File: src/rtl/motor_cmd_scheduler_if.sv
`default_nettype none
// ============================================================================
//  Module      : motor_cmd_scheduler_if
//  Description : Request and drive bundle between the motion requesters
//                (line follower, aux task, estop) and the motor command
//                scheduler that feeds the H-bridge PWM drivers.
//  Revision    : 1.0 - initial release
// ============================================================================
interface motor_cmd_scheduler_if;
    logic        estop;
    logic [3:0]  lf_direction;
    logic [11:0] lf_duty_a;
    logic [11:0] lf_duty_b;
    logic        aux_req;
    logic [3:0]  aux_direction;
    logic [11:0] aux_duty_a;
    logic [11:0] aux_duty_b;
    logic        aux_grant;
    logic [3:0]  Direction;
    logic [11:0] DutyA;
    logic [11:0] DutyB;
    logic        dead_busy;
    logic        dir_err;

    // Requester side: issues requests, observes the drive outputs
    modport master (
        output estop, lf_direction, lf_duty_a, lf_duty_b,
               aux_req, aux_direction, aux_duty_a, aux_duty_b,
        input  aux_grant, Direction, DutyA, DutyB, dead_busy, dir_err
    );

    // Scheduler side
    modport slave (
        input  estop, lf_direction, lf_duty_a, lf_duty_b,
               aux_req, aux_direction, aux_duty_a, aux_duty_b,
        output aux_grant, Direction, DutyA, DutyB, dead_busy, dir_err
    );
endinterface
`default_nettype wire

File: src/rtl/motor_cmd_scheduler.sv
`default_nettype none
// ============================================================================
//  Module      : motor_cmd_scheduler
//  Description : Arbitrates line-follower / aux motion requests (estop has
//                priority), inserts a zero-drive dead time on every
//                direction change and ramps duty increases.
//  Revision    : 1.0 - initial release
// ============================================================================
module motor_cmd_scheduler #(
    parameter int DEAD_CYCLES = 1000,
    parameter int RAMP_DIV    = 5000,
    parameter int RAMP_STEP   = 250,
    parameter int DUTY_MAX    = 4000
) (
    input  wire logic            clk,
    input  wire logic            reset,
    motor_cmd_scheduler_if.slave bus
);

    localparam int                 c_CNT_W     = $clog2(DEAD_CYCLES + 1);
    localparam logic [c_CNT_W-1:0] c_DEAD_LOAD = c_CNT_W'(DEAD_CYCLES - 1);
    localparam int                 c_PRE_W     = $clog2(RAMP_DIV + 1);
    localparam logic [c_PRE_W-1:0] c_PRE_LAST  = c_PRE_W'(RAMP_DIV - 1);
    localparam logic [11:0]        c_DUTY_MAX  = 12'(DUTY_MAX);
    localparam logic [12:0]        c_STEP      = 13'(RAMP_STEP);

    localparam logic [1:0] c_OWN_NONE = 2'd0;
    localparam logic [1:0] c_OWN_LF   = 2'd1;
    localparam logic [1:0] c_OWN_AUX  = 2'd2;

    localparam logic [0:0] c_ST_STOPPED = 1'b0;
    localparam logic [0:0] c_ST_RUN     = 1'b1;

    logic [1:0]         r_owner;
    logic [c_PRE_W-1:0] r_pre;
    logic [0:0]         r_state;
    logic [0:0]         w_state_nxt;
    logic [c_CNT_W-1:0] r_cnt;
    logic [c_CNT_W-1:0] w_cnt_nxt;
    logic [3:0]         r_direction;
    logic [3:0]         w_dir_nxt;
    logic [11:0]        r_duty_a;
    logic [11:0]        r_duty_b;
    logic [11:0]        w_duty_a_nxt;
    logic [11:0]        w_duty_b_nxt;

    logic [3:0]         w_sel_dir;
    logic [11:0]        w_sel_a;
    logic [11:0]        w_sel_b;
    logic               w_dir_err;
    logic [3:0]         w_tgt_dir;
    logic [11:0]        w_tgt_a;
    logic [11:0]        w_tgt_b;
    logic               w_tick;

    function automatic logic f_legal(input logic [3:0] d);
        case (d)
            4'b0000, 4'b0110, 4'b1001, 4'b0101, 4'b1010: return 1'b1;
            default:                                     return 1'b0;
        endcase
    endfunction

    // Decreases land immediately; increases advance one step per ramp tick
    // without overshooting the target (13-bit sum cannot wrap).
    function automatic logic [11:0] f_duty_step(input logic [11:0] cur,
                                                input logic [11:0] tgt,
                                                input logic        tick);
        logic [12:0] sum;
        sum = {1'b0, cur} + c_STEP;
        if (cur > tgt)
            return tgt;
        else if (cur < tgt && tick)
            return (sum > {1'b0, tgt}) ? tgt : sum[11:0];
        else
            return cur;
    endfunction

    assign w_tick = (r_pre == c_PRE_LAST);

    // Ownership register: estop clears ownership, aux outranks the line follower
    always_ff @(posedge clk) begin
        if (reset)
            r_owner <= c_OWN_NONE;
        else if (bus.estop)
            r_owner <= c_OWN_NONE;
        else if (bus.aux_req)
            r_owner <= c_OWN_AUX;
        else
            r_owner <= c_OWN_LF;
    end

    // Free-running ramp prescaler, independent of the drive state
    always_ff @(posedge clk) begin
        if (reset)
            r_pre <= '0;
        else if (w_tick)
            r_pre <= '0;
        else
            r_pre <= r_pre + 1'b1;
    end

    // Target selection from the registered owner, sanitised and clamped
    always_comb begin
        w_sel_dir = 4'd0;
        w_sel_a   = 12'd0;
        w_sel_b   = 12'd0;
        case (r_owner)
            c_OWN_LF: begin
                w_sel_dir = bus.lf_direction;
                w_sel_a   = bus.lf_duty_a;
                w_sel_b   = bus.lf_duty_b;
            end
            c_OWN_AUX: begin
                w_sel_dir = bus.aux_direction;
                w_sel_a   = bus.aux_duty_a;
                w_sel_b   = bus.aux_duty_b;
            end
            default: ;
        endcase
        w_dir_err = ~f_legal(w_sel_dir);
        w_tgt_dir = w_dir_err ? 4'd0 : w_sel_dir;
        if (w_tgt_dir == 4'd0) begin
            w_tgt_a = 12'd0;
            w_tgt_b = 12'd0;
        end else begin
            w_tgt_a = (w_sel_a > c_DUTY_MAX) ? c_DUTY_MAX : w_sel_a;
            w_tgt_b = (w_sel_b > c_DUTY_MAX) ? c_DUTY_MAX : w_sel_b;
        end
    end

    // Drive state register
    always_ff @(posedge clk) begin
        if (reset)
            r_state <= c_ST_STOPPED;
        else
            r_state <= w_state_nxt;
    end

    // Next-state: estop always lands in STOPPED; a direction mismatch in RUN
    // goes back through the dead time
    always_comb begin
        w_state_nxt = r_state;
        if (bus.estop) begin
            w_state_nxt = c_ST_STOPPED;
        end else begin
            case (r_state)
                c_ST_STOPPED:
                    if (r_cnt == '0 && w_tgt_dir != 4'd0)
                        w_state_nxt = c_ST_RUN;
                c_ST_RUN:
                    if (w_tgt_dir != r_direction)
                        w_state_nxt = c_ST_STOPPED;
                default:
                    w_state_nxt = c_ST_STOPPED;
            endcase
        end
    end

    // Next drive outputs and dead counter; the counter is never restarted
    // while it runs, so the latest target is taken at expiry
    always_comb begin
        w_dir_nxt    = r_direction;
        w_duty_a_nxt = r_duty_a;
        w_duty_b_nxt = r_duty_b;
        w_cnt_nxt    = r_cnt;
        if (bus.estop) begin
            w_dir_nxt    = 4'd0;
            w_duty_a_nxt = 12'd0;
            w_duty_b_nxt = 12'd0;
            w_cnt_nxt    = c_DEAD_LOAD;
        end else begin
            case (r_state)
                c_ST_STOPPED: begin
                    w_dir_nxt    = 4'd0;
                    w_duty_a_nxt = 12'd0;
                    w_duty_b_nxt = 12'd0;
                    w_cnt_nxt    = (r_cnt == '0) ? '0 : r_cnt - 1'b1;
                    if (r_cnt == '0 && w_tgt_dir != 4'd0)
                        w_dir_nxt = w_tgt_dir;
                end
                c_ST_RUN: begin
                    if (w_tgt_dir != r_direction) begin
                        w_dir_nxt    = 4'd0;
                        w_duty_a_nxt = 12'd0;
                        w_duty_b_nxt = 12'd0;
                        w_cnt_nxt    = c_DEAD_LOAD;
                    end else begin
                        w_duty_a_nxt = f_duty_step(r_duty_a, w_tgt_a, w_tick);
                        w_duty_b_nxt = f_duty_step(r_duty_b, w_tgt_b, w_tick);
                    end
                end
                default: begin
                    w_dir_nxt    = 4'd0;
                    w_duty_a_nxt = 12'd0;
                    w_duty_b_nxt = 12'd0;
                end
            endcase
        end
    end

    // Drive output and dead counter registers
    always_ff @(posedge clk) begin
        if (reset) begin
            r_direction <= 4'd0;
            r_duty_a    <= 12'd0;
            r_duty_b    <= 12'd0;
            r_cnt       <= '0;
        end else begin
            r_direction <= w_dir_nxt;
            r_duty_a    <= w_duty_a_nxt;
            r_duty_b    <= w_duty_b_nxt;
            r_cnt       <= w_cnt_nxt;
        end
    end

    assign bus.aux_grant = (r_owner == c_OWN_AUX);
    assign bus.Direction = r_direction;
    assign bus.DutyA     = r_duty_a;
    assign bus.DutyB     = r_duty_b;
    assign bus.dead_busy = (r_state == c_ST_STOPPED) && (r_cnt != '0);
    assign bus.dir_err   = w_dir_err;

endmodule
`default_nettype wire

File: src/flat_wrapper.sv
// flat-port wrapper written by rule: the top's interface ports become plain ports
module motor_cmd_scheduler_flat 
#(
    parameter int DEAD_CYCLES = 1000,
    parameter int RAMP_DIV    = 5000,
    parameter int RAMP_STEP   = 250,
    parameter int DUTY_MAX    = 4000
)
  (clk, reset, bus_estop, bus_lf_direction, bus_lf_duty_a, bus_lf_duty_b, bus_aux_req, bus_aux_direction, bus_aux_duty_a, bus_aux_duty_b, bus_aux_grant, bus_Direction, bus_DutyA, bus_DutyB, bus_dead_busy, bus_dir_err);
  motor_cmd_scheduler_if bus_i ();
  input  wire logic clk;
  input  wire logic reset;
  input wire logic [$bits(bus_i.estop)-1:0] bus_estop;
  input wire logic [$bits(bus_i.lf_direction)-1:0] bus_lf_direction;
  input wire logic [$bits(bus_i.lf_duty_a)-1:0] bus_lf_duty_a;
  input wire logic [$bits(bus_i.lf_duty_b)-1:0] bus_lf_duty_b;
  input wire logic [$bits(bus_i.aux_req)-1:0] bus_aux_req;
  input wire logic [$bits(bus_i.aux_direction)-1:0] bus_aux_direction;
  input wire logic [$bits(bus_i.aux_duty_a)-1:0] bus_aux_duty_a;
  input wire logic [$bits(bus_i.aux_duty_b)-1:0] bus_aux_duty_b;
  output wire logic [$bits(bus_i.aux_grant)-1:0] bus_aux_grant;
  output wire logic [$bits(bus_i.Direction)-1:0] bus_Direction;
  output wire logic [$bits(bus_i.DutyA)-1:0] bus_DutyA;
  output wire logic [$bits(bus_i.DutyB)-1:0] bus_DutyB;
  output wire logic [$bits(bus_i.dead_busy)-1:0] bus_dead_busy;
  output wire logic [$bits(bus_i.dir_err)-1:0] bus_dir_err;
  assign bus_i.estop = bus_estop;
  assign bus_i.lf_direction = bus_lf_direction;
  assign bus_i.lf_duty_a = bus_lf_duty_a;
  assign bus_i.lf_duty_b = bus_lf_duty_b;
  assign bus_i.aux_req = bus_aux_req;
  assign bus_i.aux_direction = bus_aux_direction;
  assign bus_i.aux_duty_a = bus_aux_duty_a;
  assign bus_i.aux_duty_b = bus_aux_duty_b;
  assign bus_aux_grant = bus_i.aux_grant;
  assign bus_Direction = bus_i.Direction;
  assign bus_DutyA = bus_i.DutyA;
  assign bus_DutyB = bus_i.DutyB;
  assign bus_dead_busy = bus_i.dead_busy;
  assign bus_dir_err = bus_i.dir_err;
  motor_cmd_scheduler #(.DEAD_CYCLES(DEAD_CYCLES), .RAMP_DIV(RAMP_DIV), .RAMP_STEP(RAMP_STEP), .DUTY_MAX(DUTY_MAX)) u_core (.clk(clk), .reset(reset), .bus(bus_i));
endmodule
File: config.mk
export PLATFORM = ihp-sg13g2
export DESIGN_NAME = motor_cmd_scheduler_flat
export DESIGN_NICKNAME = d
export VERILOG_FILES = /design/src/rtl/motor_cmd_scheduler_if.sv /design/src/rtl/motor_cmd_scheduler.sv /design/src/flat_wrapper.sv
export SDC_FILE = /design/constraint.sdc
export NUM_CORES = 1
export LEC_CHECK = 0
export ABC_AREA = 0
export BUFFER_PORTS_ARGS = -buffer_cell sg13g2_buf_2
export CAP_MARGIN = 5
export CORE_ASPECT_RATIO = 0.6
export CORE_MARGIN = 25
export CORE_UTILIZATION = 32
export DETAILED_ROUTE_END_ITERATION = 7
export GPL_TIMING_DRIVEN = 0
export SLEW_MARGIN = 25
export SYNTH_ARGS = -nofsm -noshare
export SYNTH_HDL_FRONTEND = slang
export SYNTH_SLANG_ARGS = --single-unit
File: constraint.sdc
create_clock -name clk -period 2.5 [get_ports clk]
set_input_delay 0.625 -clock clk [delete_from_list [all_inputs] [get_ports clk]]
set_output_delay 0.625 -clock clk [all_outputs]
set_load 0.005 [all_outputs]
[Yosys cells after proc, flatten, opt, wreduce, memory -nomap -nowiden]
Index checks and enable logic that the tools add are counted.
Word-level totals
  flip-flop bits (word level): 54
  input port bits: 60
  output and inout bits: 31
  word-level logic and storage cells: 76
Cells by class
  magnitude comparators: 8
  equality and inequality tests: 12
  add/sub/neg operators: 4
  bitwise operators: 2
  reductions and logical operators: 12
  multiplexer cells: 30
Operators with widths (number)
  2-to-1 mux 12 bit: 12
  case mux 12 bit (2 select lines): 4
  2-to-1 mux 10 bit: 3
  adder 12 x 8 -> 13 bit, second input constant: 2
  > comparator 13 x 12 -> 1 bit: 2
  > comparator 12 bit: 2
  > comparator 12 bit, second input constant: 2
  < comparator 12 bit: 2
  case mux 10 bit (2 select lines): 1
  case mux 4 bit (2 select lines): 2
  adder 13 x 1 -> 13 bit, second input constant: 1
  equality test 13 bit, second input constant: 1
  2-to-1 mux 4 bit: 3
  logical NOT 10 bit: 1
  nonzero test 10 bit: 1
  subtractor 10 x 1 -> 10 bit, second input constant: 1
  equality test 4 x 3 -> 1 bit, second input constant: 2
  equality test 4 bit, second input constant: 2
  logical NOT 4 bit: 2
  inequality test 4 bit, second input constant: 2
  OR reduction 5 bit: 1
  logical AND 1 bit: 4
  inequality test 4 bit: 1
  nonzero test 4 bit: 1
  other kinds (9): 13

[Logic depth before layout (Yosys ltp)]
Gate-level depths: netlist of the first run.
  word-level depth: 14
  gate-level depth with buffers: 19
  gate-level depth less buffers: 12

[Worst setup path before layout of the first run]
OpenSTA, ideal clock, no wires.
  path type: input to register
  start: in bus_lf_direction[3]
  end: reg u_core.r_duty_a[2] (netlist: u_core.bus.DutyA[2])
  data arrival time: 2.307 ns
  buffers on the path: 3
  setup time: 0.127 ns
  cell stages on the path: 14
  data required time: 2.373 ns
  path slack: 0.066 ns
  cell sequence: xor2_1 > and3_1 > buf_1 > nor2_1 > buf_4 > nor4_2 > xnor2_1 > nor4_2 > nand2_1 > a221oi_1 > buf_4 > and2_1 > a21oi_2 > o21ai_1
On the way
  cells in the longest elaborated chain, start to end: 13
  elaborated cells between the ends (all ways): 22
  those cells by class: 3 x order compare; 6 x eq/ne; 9 x mux; 4 x reduce/logical
RTL lines
  start, declared: line flat_wrapper.sv:14  | input wire logic [$bits(bus_i.lf_direction)-1:0] bus_lf_direction;
  case mux 4 bit (2 select lines) (*): line motor_cmd_scheduler.sv:107  | case (r_owner)
  equality test 4 x 3 -> 1 bit, or another cell as far along: line motor_cmd_scheduler.sv:57  | case (d)
  OR reduction 5 bit: line motor_cmd_scheduler.sv:57
  2-to-1 mux 1 bit: line motor_cmd_scheduler.sv:57
  2-to-1 mux 4 bit (*): line motor_cmd_scheduler.sv:121  | w_tgt_dir = w_dir_err ? 4'd0 : w_sel_dir;
  logical NOT 4 bit: line motor_cmd_scheduler.sv:122  | if (w_tgt_dir == 4'd0) begin
  2-to-1 mux 12 bit: line motor_cmd_scheduler.sv:122
  > comparator 13 x 12 -> 1 bit: line motor_cmd_scheduler.sv:73  | return (sum > {1'b0, tgt}) ? tgt : sum[11:0];
  2-to-1 mux 12 bit: line motor_cmd_scheduler.sv:73
  2-to-1 mux 12 bit: line motor_cmd_scheduler.sv:72  | else if (cur < tgt && tick)
  2-to-1 mux 12 bit: line motor_cmd_scheduler.sv:70  | if (cur > tgt)
  2-to-1 mux 12 bit: line motor_cmd_scheduler.sv:182  | if (w_tgt_dir != r_direction) begin
  case mux 12 bit (2 select lines): line motor_cmd_scheduler.sv:172  | case (r_state)
  end signal, assigned: line motor_cmd_scheduler.sv:210  | r_duty_a <= w_duty_a_nxt;
  end, declared: line motor_cmd_scheduler.sv:42  | logic [11:0] r_duty_a;
Every way passes the cells marked *; elsewhere a longest branch is shown, timed or not. The select of a mux whose other input is x is not followed.
A chain may end at the register's enable or synchronous reset.

[Final worst setup path of the first run]
  start: in bus_lf_direction[2]
  end: reg u_core.r_duty_b[8] (netlist: u_core.bus.DutyB[8])
On the way
  cells in the longest elaborated chain, start to end: 13
  elaborated cells between the ends (all ways): 22
  those cells by class: 3 x order compare; 6 x eq/ne; 9 x mux; 4 x reduce/logical
RTL lines
  case mux 4 bit (2 select lines) (*): line motor_cmd_scheduler.sv:107
  equality test 4 x 3 -> 1 bit, or another cell as far along: line motor_cmd_scheduler.sv:57
  OR reduction 5 bit: line motor_cmd_scheduler.sv:57
  2-to-1 mux 1 bit: line motor_cmd_scheduler.sv:57
  2-to-1 mux 4 bit (*): line motor_cmd_scheduler.sv:121
  logical NOT 4 bit: line motor_cmd_scheduler.sv:122
  2-to-1 mux 12 bit: line motor_cmd_scheduler.sv:122
  > comparator 13 x 12 -> 1 bit: line motor_cmd_scheduler.sv:73
  2-to-1 mux 12 bit: line motor_cmd_scheduler.sv:73
  2-to-1 mux 12 bit: line motor_cmd_scheduler.sv:72
  2-to-1 mux 12 bit: line motor_cmd_scheduler.sv:70
  2-to-1 mux 12 bit: line motor_cmd_scheduler.sv:182
  case mux 12 bit (2 select lines): line motor_cmd_scheduler.sv:172
  end signal, assigned: line motor_cmd_scheduler.sv:211  | r_duty_b <= w_duty_b_nxt;
  end, declared: line motor_cmd_scheduler.sv:43  | logic [11:0] r_duty_b;
Marks and branches as above.

==> metrics, run 1 <==
status complete, but fails checks; failing checks negative setup slack; Die Area approximately 0.059 mm²; worst-skew pair later-pin latency 0.19 ns; Pleak between 1000 and 1500 nW; register area 0.00265 mm²; final wirelength 40,000 µm; Cells after Synth 969; H-tree depth 3; number of global-route vias before repair 8,219; Hold Fails Final Rpt 0; PD cells around 130 mW/mm²; number of antenna diodes 0; synthesized area per cell 12.2 µm²; layout net count between 1,000 and 1,500; Crit-path slowest cell or4_1; Hold Path Stages 1; Filler cells approximately 2,300; vias after detailed routing 8,316; WL Metal4 2200 µm; CP bufs+invs 5; routed wire length per instance between 30 and 40 µm; Tightest Pin Transition about 0.43 ns; # clock sinks 54; antenna viol nets, final 0; R2R Path Start u_core.r_owner[0]; Vias/cell 6.46; GR Overflow Total 0; gpl congestion 0.553; Setup TNS -3.99 ns; Die H about 200 µm; initial antenna violation count 0; Primary FF master, synth dfrbpq_1; pin count of the biggest net entering global routing 9; Final min period 2.77 ns; R2R depth 19; dpl hpwl 30,900 µm; synth warn 1; peak supply drop 2.50 mV; Critical Setup Path Class input pin to flip-flop; number of max-cap violations 0; Crit path required time approximately 2.6 ns; area of the multi-input gates 0.00809 mm²; xor/xnor share of the synthesized area 5.51%; post-synthesis compound-gate area fraction about a quarter; initial drt markers 568; clock slew at reported path FFs 0.04 ns; Cell Area, Synth 0.0119 mm²; Crit Reg-Reg Endpoint u_core.bus.DutyB[8]; Metal3 Wirelength between 20,000 and 25,000 µm; Peak Freq 361 MHz; Worst EP arrival between 2 and 3 ns; pre-CTS setup slack -1.54 ns; Final Cycle Share 111%; flop2flop setup slack -0.25 ns; HP Start u_core.r_pre[0]; Simple-Gate Fraction of Synth Area 35.4%; TAP cells 0; CTS max path bufs 2; Initial Utilization roughly 32%; drt first pass iters 5; TritonCTS clock tree done; largest family of logic cells by synthesized area simple AND/OR/NAND/NOR gates; port bufs 88; first-pass GRT wire length roughly 59,000 µm; Highest Signal Layer Metal5; CP max FO 8; clk root buf buf_8; crit path from bus_lf_direction[2]; Top-Level Pins 91; Die Span X 299 µm; post-synth cell types 39; RSZ-0062 raised after global routing true; Total GRT Usage under 10%; post-route setup slack -0.269 ns; DRC violations left 0; layout cell share with drive strength beyond 1 22.2%; Area after DPL 0.0134 mm²; Crit. End Element flip-flop; Metal2 wire length 16,900 µm; max_slew headroom approximately 83%; core area 0.0365 mm²; Yosys reg bits 54; Endpoint, Worst Hold u_core.r_pre[0]; synthesis-to-finish area growth 35.2%; crit-path cells buf_8, xor2_1, and3_2, buf_1, o21ai_1, xnor2_1, or4_1, a221oi_1, nand4_1, and2_1, buf_2, buf_2, buf_8, a221oi_1, o21ai_1, a21oi_2; Layout Skew 0.00997 ns; Worst path max stage delay 0.25 ns; Site Rows 39; fin area approximately 0.016 mm²; Fin Hold WS a little under 0.3 ns; fin. max-slew vios 0; max-fanout violation count 0; post-synthesis mux area share 0.306%; setup violators final 24; sequential element share of the synthesized area 22.3%; Num CTS Buffers 9; Hold Crit Class flip-flop to flip-flop; CP delay by family, top simple AND/OR/NAND/NOR gates; crit path launch type input pin
[routing by layer]
metal | vias to the layer above | track usage, %
Metal3 | 420 | 16.4
Metal1 | 4066 | -
Metal4 | 57 | 0.469
Metal2 | 3773 | 17.5
Metal5 | - | 0.346
[kinds of logic after synthesis]
group	after synthesis
DFF	54
other	1
buffers and inverters	144
muxes	2
xor gates and xnor gates	45
and+or+nand+nor	440
AOI/OAI and AO/OA	283
[sequential cells by signal, summed over array words and instances (netlist names)]
| signal | count |
|---|---|
| u_core.bus.DutyA | 12 |
| u_core.r_pre | 13 |
| u_core.r_cnt | 10 |
| u_core.r_state | 1 |
| u_core.bus.DutyB | 12 |
| u_core.bus.Direction | 4 |
| u_core.r_owner | 2 |
[worst max path at each step]
stage	to	slack [ns]	depth (start not counted)
global placement	u_core.bus.DutyB[8]	-0.58	17
detailed placement	u_core.bus.DutyA[11]	-1.54	22
CTS	u_core.bus.DutyB[8]	-0.13	21
global route	u_core.bus.DutyB[8]	-0.34	22
finish	u_core.bus.DutyB[8]	-0.27	16
floorplan	u_core.bus.DutyA[2]	0.07	14
[power by group]
group	internal [mW]	switching [mW]
registers	1.19	0.00805
logic	0.187	0.192
clock network	0.268	0.254
total	1.64	0.454
[layout make-up]
cell class / count / share of cell area, %
plain buffers: 99 / 8.34
clock buffers: 9 / 1.32
clock inverters: 2 / 0.0679
inverters: 39 / 1.36
multi-input cells: 770 / 50.4
flip-flops and latches: 54 / 16.5
tie cells: 54 / 2.44
repair buffers: 260 / 19.5
[what timing repair did]
action | CTS | global route
gates resized for setup | 153 | 51
setup endpoints to repair | 40 | 25
hold buffers | 0 | 0
setup buffers | 109 | 26
pin swaps | 78 | 63
[Yosys cell counts (23+ instances only)]
library cell    n  area (µm²)
a21o_1         31         394
a21oi_1        70         635
a221oi_1       28         406
a22oi_1        43         466
and2_1         35         318
buf_1          55         399
buf_2          23         209
dfrbpq_1       54        2650
inv_1          38         207
nand2_1        87         631
nand2b_1       25         227
nand3_1        37         336
nand3b_1       37         470
nor2_1         66         479
nor3_1         33         299
o21ai_1       100         907
xnor2_1        32         464
[through the flow]
stage	power [mW]	utilization (%)	std cells
3_3_place_gp	1.47	35.7	1110
5_1_grt	2.17	43.9	1287
2_1_floorplan	1.38	-	1022
3_5_place_dp	1.49	36.7	1157
4_1_cts	2.08	42.4	1264
6_report	2.10	43.9	1287
[cell usage in the layout, fill, tap and decap left out, types with 2 or more instances in the layout]
master,netlist,routed
a21o_1,31,30
a21oi_1,70,57
a21oi_2,11,24
a221oi_1,28,28
a22oi_1,43,43
and2_1,35,31
and2_2,0,4
and3_1,17,15
and3_2,0,2
and4_1,15,14
buf_1,55,154
buf_16,2,25
buf_2,23,129
buf_4,17,17
buf_8,8,43
dfrbpq_1,54,54
inv_1,38,40
mux2_1,2,2
nand2_1,87,80
nand2_2,3,10
nand2b_1,25,25
nand2b_2,2,2
nand3_1,37,37
nand3b_1,37,37
nand4_1,19,19
nor2_1,66,62
nor2_2,2,6
nor2b_1,7,7
nor3_1,33,28
nor3_2,3,8
nor4_1,15,8
nor4_2,4,11
o21ai_1,100,100
or2_1,22,22
or3_1,4,3
or4_1,6,6
tiehi,1,54
xnor2_1,32,32
xor2_1,13,13
Note: power is estimated with default switching activity, not from simulation.
==> inputs of run 2 (changes only) <==
Settings changed: CORE_UTILIZATION 32 to 55, PLACE_DENSITY set to 0.79.
==> metrics, run 2 (synthesized netlist as in run 1, its figures left out) <==
vias after detailed routing roughly 8,700; layout cell share with drive strength beyond 1 about 22%; TAP cells 0; pre-CTS setup slack -1.42 ns; worst-skew pair later-pin latency 0.19 ns; Layout Skew 0.00931 ns; Fin Hold WS roughly 0.31 ns; routed wire length per instance 29.3 µm; Die Area 0.0392 mm²; post-route setup slack -0.188 ns; max reg flops 13; Setup TNS -3.07 ns; Filler cells 875; peak supply drop around 2.6 mV; PD cells 130 mW/mm²; commonest non-fill, non-tap cells in the layout 158 x buf_1, 120 x buf_2, 100 x o21ai_1; number of global-route vias before repair about 8,300; Total GRT Usage around 12%; clock slew at reported path FFs 0.04 ns; Most flops, register u_core.r_pre; Critical Setup Path Class input pin to flip-flop; Metal3 Wirelength 17,700 µm; status complete, but fails checks; port bufs 88; GR Overflow Total 0; core area 0.0207 mm²; Comb pwr share 18.2%; sequential power share 56.7%; Vias/cell between 6 and 7; number of max-cap violations 0; Initial Utilization 57.2%; pin count of the biggest net entering global routing 9; Pleak approximately 430 nW; Metal2 wire length between 15,000 and 20,000 µm; Die Span X roughly 240 µm; initial drt markers ~1,100; max_slew headroom 82.0%; Tightest Pin Transition 0.451 ns; layout net count ~1,400; Final Cycle Share 108%; switching fraction of total power a little over a fifth; max-fanout violation count 0; drt first pass iters 5; DRC violations left 0; first-pass GRT wire length 56,000 µm; CTS max path bufs 2; Die H 164 µm; Area after DPL 0.0134 mm²; dpl hpwl between 20,000 and 30,000 µm; initial antenna violation count 0; CP max FO 8; Crit. End Element flip-flop; # clock sinks 54; clk root buf buf_8; setup violators final 24; Num CTS Buffers 9; RSZ-0062 raised after global routing true; fin. max-slew vios 0; failing checks negative setup slack; CTS Hold Bufs 0; Final min period 2.69 ns; synthesis-to-finish area growth 36.8%; Clock power frac between 20% and 30%; fin area 0.0162 mm²; final wirelength 37,900 µm; gpl congestion 0.599; area of the multi-input gates 0.00805 mm²; Hold Fails Final Rpt 0; Top-Level Pins 91; crit path launch type input pin; Peak Freq 372 MHz; internal power 1.65 mW; Site Rows 29; commonest non-fill, non-tap cell in the layout buf_1; register area 0.00265 mm²; Crit path required time 2.56 ns; antenna viol nets, final 0; Hold Crit Class flip-flop to flip-flop; TritonCTS clock tree done; switching pwr around 0.46 mW; number of antenna diodes 0; WL Metal4 around 3700 µm; Worst EP arrival 2.74 ns; Final Util between 70 and 80%; H-tree depth 3
==> run 2: cell count changes in the layout (fill, tap and decap cells not counted), sizes merged <==
cell  before  now
buf      368  374
==> run 2: timing repair <==
action | 4_1_cts | 5_1_grt
cloned | 0 | 0
pin swaps | 79 | 87
setup buffers | 102 | 43
setup endpoints to repair | 37 | 25
gates resized for setup | 155 | 52
==> run 2: layout make-up <==
class | count | share of cell area (%)
Sequential cell | 54 | 16.3
Clock buffer | 9 | 1.31
Multi-Input combinational cell | 770 | 49.6
Clock inverter | 2 | 0.0671
Timing Repair Buffer | 266 | 20.7
Buffer | 99 | 8.22
Inverter | 39 | 1.34
Tie cell | 54 | 2.42
==> run 2: power by group through the flow <==
stage          combinational [mW]  sequential (mW)  clock, mW
6_report                    0.384             1.19      0.529
5_1_grt                     0.410             1.19      0.573
3_5_place_dp                0.274             1.21          0
2_1_floorplan               0.177             1.20          0
4_1_cts                     0.350             1.19      0.539
3_3_place_gp                0.260             1.21          0
==> run 2: worst paths after layout <==
check,startpoint,endpoint,slack [ns],depth (start not counted)
worst max-delay path,bus_lf_direction[1],u_core.bus.DutyB[8],-0.19,19
worst min-delay path,u_core.r_pre[0],u_core.r_pre[0],0.31,1
worst max register to register,u_core.r_owner[0],u_core.bus.DutyA[10],-0.14,23
worst min register to register,u_core.r_pre[0],u_core.r_pre[0],0.31,1
==> run 2: worst max-delay path: stages <==
cell,delay (ns)
buf_16,0.05
xor2_1,0.15
nand3_1,0.13
buf_2,0.13
buf_8,0.09
buf_16,0.07
a221oi_1,0.16
buf_4,0.15
buf_16,0.08
nand2_2,0.05
o21ai_1,0.18
a221oi_1,0.13
or4_1,0.20
buf_2,0.10
buf_8,0.08
buf_1,0.08
a21oi_1,0.09
o21ai_1,0.09
a21oi_2,0.10
==> run 2: stage by stage <==
step	std cells	total power, mW
after floorplan	1022	1.38
after global placement	1110	1.47
after detailed placement	1157	1.48
after CTS	1263	2.08
after global routing	1293	2.18
final	1293	2.11
==> run 2: routing by layer <==
layer,GRT usage (%),vias to the layer above,share of wire [%]
Metal1,-,4074,-
Metal4,0.816,64,9.7
Metal2,26.7,3890,41
Metal3,21.3,691,47
Metal5,0.507,-,2.1
==> inputs of run 3 (changes only) <==
--- a/config.mk
+++ b/config.mk
@@ -12,6 +12,6 @@
 export CORE_MARGIN = 25
-export CORE_UTILIZATION = 55
+export CORE_UTILIZATION = 60
 export DETAILED_ROUTE_END_ITERATION = 7
 export GPL_TIMING_DRIVEN = 0
-export PLACE_DENSITY = 0.79
+export PLACE_DENSITY = 0.82
 export SLEW_MARGIN = 25
@@ -20 +20,2 @@
 export SYNTH_SLANG_ARGS = --single-unit
+export TNS_END_PERCENT = 50
==> constraint.sdc (replaced) <==
create_clock -name clk -period 2.8 [get_ports clk]
set_input_delay 0.7 -clock clk [delete_from_list [all_inputs] [get_ports clk]]
set_output_delay 0.7 -clock clk [all_outputs]
set_load 0.01 [all_outputs]
==> metrics, run 3 (synthesized netlist as in run 1, its figures left out) <==
# clock sinks 54; Hold Fails Final Rpt 0; Initial Utilization 61.9%; failing checks negative setup slack; worst-skew pair later-pin latency 0.19 ns; TritonCTS clock tree done; Vias/cell 6.93; CTS max path bufs 2; Final Cycle Share 101%; Hold Crit Class flip-flop to flip-flop; number of max-cap violations 0; Comb pwr share 17.1%; peak supply drop 2.95 mV; Tightest Pin Transition 0.527 ns; Area after DPL 0.0134 mm²; RSZ-0062 raised after global routing true; status complete, but fails checks; post-route setup slack -0.0410 ns; Crit. End Element flip-flop; commonest non-fill, non-tap cell in the layout buf_1; max-fanout violation count 0; Crit-path slowest cell nor4_2; first-pass GRT wire length about 52,000 µm; crit path launch type input pin; internal power 1.45 mW; Peak Freq 352 MHz; GR Overflow Total 0; clk root buf buf_8; Clock power frac 24.9%; Total GRT Usage 11.8%; clock slew at reported path FFs 0.03 ns; layout net count 1,319; gpl congestion a little under 0.6; pin count of the biggest net entering global routing 9; synthesis-to-finish area growth 28.5%; Setup TNS -0.198 ns; antenna viol nets, final 0; vias after detailed routing 8,722; area of the multi-input gates 0.00795 mm²; Worst path max stage delay 0.22 ns; commonest non-fill, non-tap cells in the layout 156 x buf_1, 109 x buf_2, 100 x o21ai_1; register area 0.00265 mm²; switching fraction of total power 21.3%; Critical Setup Path Class input pin to flip-flop; dpl hpwl 27,400 µm; Crit path required time 2.84 ns; Layout Skew 0.0124 ns; Worst EP arrival 2.88 ns; Filler cells 856; fin area 0.0152 mm²; DRC violations left 0; Final min period roughly 2.8 ns; initial drt markers 1,106; Post-Place Cells between 1,000 and 1,500; initial antenna violation count 0; PD cells around 120 mW/mm²; drt first pass iters 5; number of antenna diodes 0; final std cells w/o fill 1,259; layout cell share with drive strength beyond 1 18.3%; max reg flops 13; Pwr Total 1.84 mW; number of global-route vias before repair 7,837; CP max FO 8; Top-Level Pins just over 90; switching pwr ~0.4 mW; crit-path cells buf_2, and4_1, a22oi_1, buf_1, o21ai_1, buf_2, xnor2_1, a221oi_1, nor4_2, buf_1, and4_1, a21o_1, and2_2, buf_4, buf_8, a21oi_2, o21ai_1; TAP cells 0; routed wire length per instance about 30 µm; flop2flop setup slack 0 ns; Site Rows 28; port bufs 88; H-tree depth 3; core area 0.0192 mm²; Most flops, register u_core.r_pre; fin. max-slew vios 0; setup violators final 8; Num CTS Buffers 9; sequential power share approximately 58%; Pleak about 360 nW; Die H 159 µm; max_slew headroom 79.0%; final wirelength 37,400 µm; Die Area 0.0368 mm²; Die Span X 232 µm
[run 3: cell types whose count changed in the layout (fill, tap and decap cells not counted), sizes merged]
cell	change
buf	-34
[run 3: metrics by stage]
step	hold slack, ns	setup WS [ns]	utilization [%]
finish	0.305	-0.0410	79.6
floorplan	0.269	0.291	-
detailed placement	0.295	-1.22	69.9
global placement	0.285	-0.302	68.1
CTS	0.304	0.00163	73.7
global route	0.329	-0.138	79.6
[run 3: routing by layer]
metal | wire length, µm | global-route usage (%) | part of all wire [%] | vias to the layer above
Metal1 | - | - | - | 3998
Metal2 | 15200 | 25.0 | 41 | 3954
Metal3 | 17800 | 21.9 | 48 | 719
Metal4 | 3910 | 0.549 | 10 | 51
Metal5 | 433 | 0.251 | 1.2 | -
[run 3: critical path, delay by kind of cell]
family / cells / cell delay (ns)
xor gates and xnor gates: 1 / 0.16
buffers and inverters: 6 / 0.70
AOI/OAI and AO/OA: 6 / 0.62
and+or+nand+nor: 4 / 0.69
[run 3: final cells by class]
type                       count  area share, %
clock inverter                 2         0.0714
timing repair buffer         239           17.8
tie                           54           2.57
clock buffer                   9           1.39
buffer                        92           7.24
multi-input combinational    770           52.1
inverter                      39           1.43
sequential                    54           17.4
[run 3: power groups by stage]
stage / clock network (mW) / registers (mW) / logic, mW
floorplan: 0 / 1.08 / 0.159
global placement: 0 / 1.08 / 0.233
detailed placement: 0 / 1.08 / 0.246
CTS: 0.473 / 1.07 / 0.260
global route: 0.506 / 1.07 / 0.333
finish: 0.459 / 1.07 / 0.314
[run 3: final timing paths]
check                startpoint              endpoint  cells past startpoint
max reg2reg   u_core.r_owner[0]   u_core.bus.DutyB[0]                     20
min reg2reg     u_core.r_cnt[4]       u_core.r_cnt[4]                      2
min             u_core.r_cnt[4]       u_core.r_cnt[4]                      2
max          bus_aux_duty_a[10]  u_core.bus.DutyA[11]                     17
[run 3: timing repair]
item                                    CTS  global route
setup buffers                            41            68
cloned                                    0             0
pin swaps                                34            71
endpoints found under the setup margin   24            24
hold buffers                              0             0
resized for setup                        60            82
